===== src/rtl/paralelo_serial_lanes_pkg.sv =====
// Shared constants for the parallel-to-serial transmitter and its matching
// serial-to-parallel receiver: the idle comma symbol and the default
// word width, lane count and input buffer depth.
package paralelo_serial_lanes_pkg;

  localparam int DEF_DATA_W     = 8;
  localparam int DEF_LANES      = 1;
  localparam int DEF_FIFO_DEPTH = 4;

  // K28.5 comma, sent whenever there is nothing queued.
  localparam logic [7:0] K28_5        = 8'hBC;
  localparam logic [7:0] DEF_IDLE_SYM = K28_5;

  // Width of a counter that runs 0..bpl-1; kept at least one bit wide so
  // the single-step-per-word case still has a legal vector.
  function automatic int step_w(input int bpl);
    return (bpl > 1) ? $clog2(bpl) : 1;
  endfunction

endpackage


===== src/rtl/fifo_sync.sv =====
// Single-clock FIFO buffering parallel words ahead of the serialiser.
// Ports:
//   clk_4f  - clock, rising edge
//   reset   - synchronous, active-low; empties the FIFO
//   push    - write din (ignored when full)
//   pop     - drop the head word (ignored when empty)
//   din     - word to write
//   dout    - current head word (valid while !empty)
//   full    - count == DEPTH
//   empty   - count == 0
//   count   - current occupancy, 0..DEPTH
module fifo_sync #(
  parameter  int WIDTH = 8,
  parameter  int DEPTH = 4,
  localparam int AW    = $clog2(DEPTH),
  localparam int CW    = AW + 1
) (
  input  logic             clk_4f,
  input  logic             reset,
  input  logic             push,
  input  logic             pop,
  input  logic [WIDTH-1:0] din,
  output logic [WIDTH-1:0] dout,
  output logic             full,
  output logic             empty,
  output logic [CW-1:0]    count
);

  if (DEPTH < 2 || (DEPTH & (DEPTH - 1)) != 0) begin : g_bad_depth
    $error("fifo_sync: DEPTH must be a power of 2 and at least 2");
  end

  logic [WIDTH-1:0] mem [DEPTH];
  logic [AW-1:0]    wr_ptr;
  logic [AW-1:0]    rd_ptr;
  logic             do_push;
  logic             do_pop;

  assign full    = (count == CW'(DEPTH));
  assign empty   = (count == '0);
  assign do_push = push && !full;
  assign do_pop  = pop && !empty;
  assign dout    = mem[rd_ptr];

  // NOTE: the storage array is deliberately left out of reset; pointers and
  // count define which entries are live, so stale contents are never read.
  always_ff @(posedge clk_4f) begin
    if (do_push) mem[wr_ptr] <= din;
  end

  // NOTE: state registers use non-blocking assignments so every register
  // samples pre-edge values regardless of statement order.
  always_ff @(posedge clk_4f) begin
    if (!reset) begin
      wr_ptr <= '0;
      rd_ptr <= '0;
      count  <= '0;
    end else begin
      // DEPTH is a power of 2, so the pointers wrap modulo DEPTH for free.
      if (do_push) wr_ptr <= wr_ptr + 1'b1;
      if (do_pop)  rd_ptr <= rd_ptr + 1'b1;
      case ({do_push, do_pop})
        2'b10:   count <= count + 1'b1;
        2'b01:   count <= count - 1'b1;
        default: count <= count;
      endcase
    end
  end

endmodule


===== src/rtl/paralelo_serial_lanes.sv =====
// Parallel-to-serial transmitter over LANES serial lanes.
// Words are buffered in a FIFO; each word occupies BPL = DATA_W/LANES
// consecutive cycles, lane k sending its own slice W[k*BPL +: BPL]
// MSB-first. When the FIFO is empty at a word boundary IDLE_SYM is sent.
// Ports:
//   clk_4f     - clock, rising edge
//   reset      - synchronous, active-low
//   data_in    - parallel word from upstream
//   valid_in   - data_in qualifier; accepted when ready_out is high
//   ready_out  - FIFO not full (low during reset)
//   data_out   - one registered serial bit per lane
//   word_start - registered, high while data_out carries a word's first bit
//   idle_out   - registered, high while data_out carries IDLE_SYM bits
//   fifo_count - FIFO occupancy
module paralelo_serial_lanes
  import paralelo_serial_lanes_pkg::*;
#(
  parameter  int                DATA_W     = DEF_DATA_W,
  parameter  int                LANES      = DEF_LANES,
  parameter  int                FIFO_DEPTH = DEF_FIFO_DEPTH,
  parameter  logic [DATA_W-1:0] IDLE_SYM   = DATA_W'(DEF_IDLE_SYM),
  localparam int                CNT_W      = $clog2(FIFO_DEPTH) + 1
) (
  input  logic              clk_4f,
  input  logic              reset,
  input  logic [DATA_W-1:0] data_in,
  input  logic              valid_in,
  output logic              ready_out,
  output logic [LANES-1:0]  data_out,
  output logic              word_start,
  output logic              idle_out,
  output logic [CNT_W-1:0]  fifo_count
);

  if (DATA_W % LANES != 0) begin : g_bad_lanes
    $error("paralelo_serial_lanes: DATA_W must be a multiple of LANES");
  end

  localparam int BPL    = DATA_W / LANES;
  localparam int STEP_W = step_w(BPL);

  logic [STEP_W-1:0] step;
  logic              step0;
  logic [DATA_W-1:0] fifo_head;
  logic [DATA_W-1:0] word_q;
  logic [DATA_W-1:0] cur_word;
  logic              idle_q;
  logic              cur_idle;
  logic              fifo_full;
  logic              fifo_empty;
  logic              push;
  logic              pop;
  logic [LANES-1:0]  lane_bits;

  assign step0     = (step == '0);
  assign ready_out = reset && !fifo_full;
  assign push      = valid_in && ready_out;
  assign pop       = reset && step0 && !fifo_empty;

  fifo_sync #(
    .WIDTH (DATA_W),
    .DEPTH (FIFO_DEPTH)
  ) u_fifo (
    .clk_4f (clk_4f),
    .reset  (reset),
    .push   (push),
    .pop    (pop),
    .din    (data_in),
    .dout   (fifo_head),
    .full   (fifo_full),
    .empty  (fifo_empty),
    .count  (fifo_count)
  );

  // Word being serialised this cycle: freshly selected on a step-0 cycle,
  // otherwise the word latched at the last boundary.
  always_comb begin
    // NOTE: defaults first so every path assigns both outputs and no latch
    // is inferred.
    cur_word = word_q;
    cur_idle = idle_q;
    if (step0) begin
      if (fifo_empty) begin
        cur_word = IDLE_SYM;
        cur_idle = 1'b1;
      end else begin
        cur_word = fifo_head;
        cur_idle = 1'b0;
      end
    end
  end

  // Lane k's slice is reversed so that index `step` picks the MSB-first bit.
  for (genvar k = 0; k < LANES; k++) begin : g_lane
    logic [BPL-1:0] slice_rev;
    for (genvar i = 0; i < BPL; i++) begin : g_bit
      assign slice_rev[i] = cur_word[k*BPL + BPL-1-i];
    end
    assign lane_bits[k] = slice_rev[step];
  end

  always_ff @(posedge clk_4f) begin
    if (!reset) begin
      step       <= '0;
      word_q     <= '0;
      idle_q     <= 1'b0;
      data_out   <= '0;
      word_start <= 1'b0;
      idle_out   <= 1'b0;
    end else begin
      step       <= (step == STEP_W'(BPL-1)) ? '0 : step + 1'b1;
      word_q     <= cur_word;
      idle_q     <= cur_idle;
      data_out   <= lane_bits;
      word_start <= step0;
      idle_out   <= cur_idle;
    end
  end

endmodule


===== config.mk =====
export PLATFORM = asap7
export DESIGN_NAME = paralelo_serial_lanes
export DESIGN_NICKNAME = d
export VERILOG_FILES = /design/src/rtl/paralelo_serial_lanes_pkg.sv /design/src/rtl/fifo_sync.sv /design/src/rtl/paralelo_serial_lanes.sv
export SDC_FILE = /design/constraint.sdc
export NUM_CORES = 1
export LEC_CHECK = 0
export ABC_AREA = 1
export BUFFER_PORTS_ARGS = -buffer_cell BUFx3_ASAP7_75t_R
export CORE_MARGIN = 3
export CORE_UTILIZATION = 45
export CORNER = WC
export DETAILED_ROUTE_END_ITERATION = 8
export GPL_ROUTABILITY_DRIVEN = 0
export PLACE_DENSITY = 0.75
export SLEW_MARGIN = 25
export SYNTH_ARGS = -nofsm -noshare
export SYNTH_HDL_FRONTEND = slang
export SYNTH_HIERARCHICAL = 1
export SYNTH_MINIMUM_KEEP_SIZE = 0
export SYNTH_SLANG_ARGS = --single-unit

===== constraint.sdc =====
# times in ps, capacitances in fF
create_clock -name clk_4f -period 880 [get_ports clk_4f]
set_input_delay 88 -clock clk_4f [delete_from_list [all_inputs] [get_ports clk_4f]]
set_output_delay 88 -clock clk_4f [all_outputs]
set_load 10 [all_outputs]

After elaboration in Yosys (flattened, before gate mapping)
Memory sizes are Yosys's and may differ from the RTL's. A register that Yosys moved wholly into a read port is not among the register bits.
Cells that the tools add are included.
Operators by class
  add/subtract/negate cells: 5
  magnitude comparators: 1
  eq/ne operators: 4
  mux-type cells: 10
  bitwise operators: 1
  reductions and logical operators: 12
Operator list (number)
  two-way mux 8 bit: 2
  adder 3 x 1 -> 3 bit, second input constant: 2
  == test 3 bit, second input constant: 2
  logical AND 1 bit: 6
  logical NOT 3 bit: 2
  one-hot mux 3 bit (2 select lines): 1
  adder 2 x 1 -> 2 bit, second input constant: 2
  < comparator 3 x 4 -> 1 bit, second input constant: 1
  two-way mux 1 bit: 4
  two-way mux 2 bit: 2
  binary-select mux 1 bit (select 3 bit): 1
  subtractor 3 x 1 -> 3 bit, second input constant: 1
  == test 2 x 1 -> 1 bit, second input constant: 1
  == test 2 bit, second input constant: 1
  logical NOT 1 bit: 2
  nonzero test 2 bit: 1
  OR reduction 2 bit: 1
  inverter 1 bit: 1
Word-level totals
  register bits: 21
  bits in writable memories: 32
  input port bits: 11
  output and inout bits: 7
  logic and storage cells: 42
  memories: 1
Memories
  u_fifo.mem: words 4, width 8, read ports 1, clocked after memory_dff 1, wr ports 1, line fifo_sync.sv:33  | logic [WIDTH-1:0] mem [DEPTH];

Depth between registers and ports, before layout
  word-level depth: 7
  mapped depth: 11
  gate-level depth less buffers: 10

Hierarchy
Netlist, hierarchy kept.
By module, submodules not included
  fifo_sync: times used 1, cells each 205, area each 28.212 µm², sequential area each 11.956 µm²
  paralelo_serial_lanes: times used 1, cells each 85, area each 10.993 µm², sequential area each 4.082 µm²

Worst setup path before layout
No wires, ideal clock.
  path type: register to register
  start: reg u_fifo.count[1]
  end: mem u_fifo.mem[3][0]
  setup time: 30.0 ps
  data arrival time: 480.2 ps
  setup slack: 369.8 ps
  cell stages (with the launch flop): 10
  buffers on the path: 2
  period minus slack after synthesis: 510.2 ps
  cell sequence: DFFHQNx1 -> NAND2x2 -> NOR2x1 -> NOR2x1 -> AND2x2 -> OAI21x1 -> OR3x1 -> BUFx6f -> BUFx12f -> AOI21x1
Between the ends
  word-level cells in the longest chain between the ends: 7
Ends and longest elaborated chain
  from (decl): line fifo_sync.sv:26  | output logic [CW-1:0] count
  from (signal assigned): line fifo_sync.sv:63  | 2'b10: count <= count + 1'b1;
  from (signal assigned): line fifo_sync.sv:64  | 2'b01: count <= count - 1'b1;
  from (signal assigned): line fifo_sync.sv:65  | default: count <= count;
  == test 3 bit: line fifo_sync.sv:39  | assign full = (count == CW'(DEPTH));
  net fifo_full: line paralelo_serial_lanes.sv:49  | logic fifo_full;
  logical NOT 1 bit: line paralelo_serial_lanes.sv:56  | assign ready_out = reset && !fifo_full;
  logical AND 1 bit: line paralelo_serial_lanes.sv:56
  net ready_out: line paralelo_serial_lanes.sv:28  | output logic ready_out,
  logical AND 1 bit: line paralelo_serial_lanes.sv:57  | assign push = valid_in && ready_out;
  net push: line paralelo_serial_lanes.sv:51  | logic push;
  logical AND 1 bit: line fifo_sync.sv:41  | assign do_push = push && !full;
  two-way mux 1 bit: line fifo_sync.sv:48  | if (do_push) mem[wr_ptr] <= din;
  two-way mux 1 bit (implied by the code): line fifo_sync.sv:48
  to (decl): line fifo_sync.sv:33
The timed path passes the listed nets, and every way through them passes these cells.

Worst setup path in the final report
  start: reg u_fifo.count[0]
  end: mem u_fifo.mem[1][6]
Between the ends
  word-level cells in the longest chain between the ends: 7
Ends and longest elaborated chain (line)
  == test 3 bit: fifo_sync.sv:39
  net fifo_full: paralelo_serial_lanes.sv:49
  logical NOT 1 bit: paralelo_serial_lanes.sv:56
  logical AND 1 bit: paralelo_serial_lanes.sv:56
  logical AND 1 bit: paralelo_serial_lanes.sv:57
  net push: paralelo_serial_lanes.sv:51
  logical AND 1 bit: fifo_sync.sv:41
  two-way mux 1 bit: fifo_sync.sv:48
  two-way mux 1 bit (implied by the code): fifo_sync.sv:48
The timed path passes the listed nets, and every way through them passes these cells.

==> flow_summary_export.csv <==
group,metric,value,unit
clock_tree,insertion_delay,93,ps
global_routing,overflow,0,
detailed_routing,wire_per_inst,1.56,um
critical_path,reg2reg_to,"u_fifo/mem[1][6]",
sta,final_hold_viol_count,0,
detailed_routing,firstDrtPassIters,2,
logic_synthesis,yosysMostFrequentCell,"DFFHQNx1",
logic_synthesis,yosys.area.top_type_share,0.409,
critical_path,cp_data_arrival_time,609,ps
clock_tree,post_cts_resized,0,
global_routing,grt_pass1_wl,959,um
global_routing,grtUsageTotal,0.0310,
detailed_routing,viasPerCell,6.00,
sta,fin_crit,537,ps
finish,fin_nets,314,
logic_synthesis,avgSynthCellArea,0.135,um2
logic_synthesis,synth_common_cells,"55 x DFFHQNx1, 50 x NOR2x1, 39 x AOI21x1, 35 x AO21x1, 22 x INVx1",
clock_tree,clock_path_buffers,2,
finish,multi_input_area,19.2,um2
clock_tree,clockRootBuffer,"BUFx2",
logic_synthesis,ys_top_cells_by_area,"DFFHQNx1 41%, AOI21x1 12%, NOR2x1 11%",
logic_synthesis,ys_ff_latch,55,
sta,fin_skew,11.6,ps
sta,rsz0062_at_grt,"no",
critical_path,timing.rr.start,"u_fifo/count[0]",
floorplanning,initial_core_util,0.474,
sta,setup-violations-final,0,
power_and_ir_drop,powerDensity,3240,mW/mm2
finish,ff_latch_area,16.0,um2
detailed_routing,num_vias,2221,
floorplanning,dieWidth,15.3,um
floorplanning,num_io_pins,18,
critical_path,critPathMaxFanout,7,
sta,fmax,1860,MHz
logic_synthesis,yosys_warnings,33,
clock_tree,clk_pin_slew,87,ps
floorplanning,coreArea,82.8,um2
detailed_routing,drtIter0Drc,50,
logic_synthesis,post-synth-top-area-cell,"DFFHQNx1",
sta,worst_slack,343,ps
status,status,"finished, final reports clean",
power_and_ir_drop,max-vdd-ir-drop,0.00107,V
logic_synthesis,yosysSeqAreaShare,0.409,
critical_path,r2r_slack,343,ps
power_and_ir_drop,clkPwrFrac,0.204,
finish,fill_cells,441,
global_routing,grt_start_max_net_pins,20,
sta,relSlewSlack,0.457,
finish,layout-drive-gt1-share,0.207,
logic_synthesis,ys_types,27,
min_path,hp-class,"input port to flop",
sta,fin_crit_sh,0.610,
global_routing,grt_pass1_vias,2053,
critical_path,end_kind,"flop",
sta,tightest_slew,174,ps
clock_tree,cts_hold_buf,0,
detailed_routing,antenna_left,0,
detailed_routing,routed_wl,576,um
power_and_ir_drop,swShare,0.318,
power_and_ir_drop,p_seq_frac,0.585,
power_and_ir_drop,comb_power_share,0.211,
floorplanning,die_h,15.3,um
detailed_routing,drc,0,
min_path,min_path_cells,3,
critical_path,worstSetupPathType,"flop to flop",
finish,area_delta_synth_final,6.69,%
logic_synthesis,synthFlopType,"DFFHQNx1",
run,max_cap_violations,0,
floorplanning,placementRows,33,
min_path,worstHoldStart,"data_in[5]",
logic_synthesis,syn_area,39.2,um2
power_and_ir_drop,p_leak,484,nW
critical_path,worstRegToRegCells,9,
critical_path,worst_setup_path_start_kind,"flop",
logic_synthesis,syn_nets,301,
min_path,hold_path_end,"u_fifo/mem[0][5]",
sta,setup_tns,0,ps
finish,diodes,0,
logic_synthesis,postSynthCellCount,290,
clock_tree,postCtsSetupBuffers,0,
sta,drv_slew,0,
placed_design,post-place-ws,358,ps
floorplanning,fp.dieArea,235,um2
clock_tree,cts-buffers-inserted,5,
placed_design,io_buffers,17,
power_and_ir_drop,internal-power,92.1,uW
clock_tree,cts_sinks,55,
critical_path,cp.required,952,ps
power_and_ir_drop,p_switching,43.1,uW
logic_synthesis,async_flop_share,0,
clock_tree,cts_tree,"built",
clock_tree,h-tree-depth,2,
placed_design,dp_hpwl,478,um
per-layer routing:
layer  track usage  up-vias  wire [um]
M1               -      968          -
M2          0.0673     1190        245
M3          0.0592       52        274
M4          0.0119       11         35
M5          0.0122        0         20
M6               0        0          0
M7               0        -          0
per-stage QoR:
stage / hold WS (ps) / instances / power [mW] / utilization / cell area (um2)
after floorplan: 74.2 / 290 / 0.107 / - / 39.2
after global placement: 76.2 / 353 / 0.110 / 0.481 / 39.8
after detailed placement: 77.4 / 362 / 0.111 / 0.494 / 40.9
after CTS: 13.1 / 370 / 0.136 / 0.505 / 41.8
after global routing: 8.08 / 370 / 0.140 / 0.505 / 41.8
final: 13.7 / 370 / 0.136 / 0.505 / 41.8
worst max path at each step:
stage / start / cells after the start / endpoint
4_1_cts: u_fifo/count[0] / 9 / u_fifo/mem[1][6]
5_1_grt: flop / 10 / data_out
3_5_place_dp: u_fifo/count[0] / 9 / u_fifo/mem[1][6]
6_report: u_fifo/count[0] / 9 / u_fifo/mem[1][6]
2_1_floorplan: u_fifo/count[1] / 9 / u_fifo/mem[3][0]
3_3_place_gp: reset / 8 / u_fifo/mem[3][5]
worst max-delay path: stages (launching register included):
cell	delay, ps
DFFHQNx1	139
NAND2x2	51
NOR2x1	26
NOR2x1	24
AND2x2	39
OAI21x1	33
OR3x1	86
BUFx4f	55
BUFx4f	39
AOI21x1	21
power groups by stage:
| stage | clock network (mW) | logic, mW | registers (mW) |
|---|---|---|---|
| 4_1_cts | 0.0280 | 0.0290 | 0.0795 |
| 2_1_floorplan | 0 | 0.0273 | 0.0798 |
| 6_report | 0.0276 | 0.0287 | 0.0794 |
| 5_1_grt | 0.0294 | 0.0304 | 0.0801 |
| 3_5_place_dp | 0 | 0.0289 | 0.0818 |
| 3_3_place_gp | 0 | 0.0282 | 0.0817 |
layout by cell type, fill, tap and decap left out, drive strengths merged:
master and instances:
OR2 1, OAI22 1, AND3 3, AND2 8, OAI21 12, AO32 1, INV 27, AOI21 39
OA21 6, OR3 5, NOR2 51, NAND2 17, OA211 4, CKINVDC 1, BUF 31, AO21 35
AND4 1, DFFHQN 55, NAND3 1, NOR3 3, XNOR2 2
logic make-up after synthesis:
logic type | synth area share
AO/OA/AOI/OAI | 0.264
buffers and inverters | 0.101
XOR/XNOR | 0.00818
flip-flops | 0.409
AND/OR/NAND/NOR | 0.218
sequential cells by signal, summed over array words and instances, names as in the netlist, named ones only:
name           flops
u_fifo/mem        32
word_q             8
step               3
u_fifo/count       3
u_fifo/rd_ptr      2
u_fifo/wr_ptr      2
data_out           1
idle_out           1
word_start         1
layout make-up:
cell class	count	area share
clock inverter	3	0.0132
multi-input combinational	190	0.459
sequential	55	0.383
tap	66	0.0460
clock buffer	5	0.00871
inverter	25	0.0282
timing repair buffer	26	0.0613
Power figures use the tool's default switching activity.
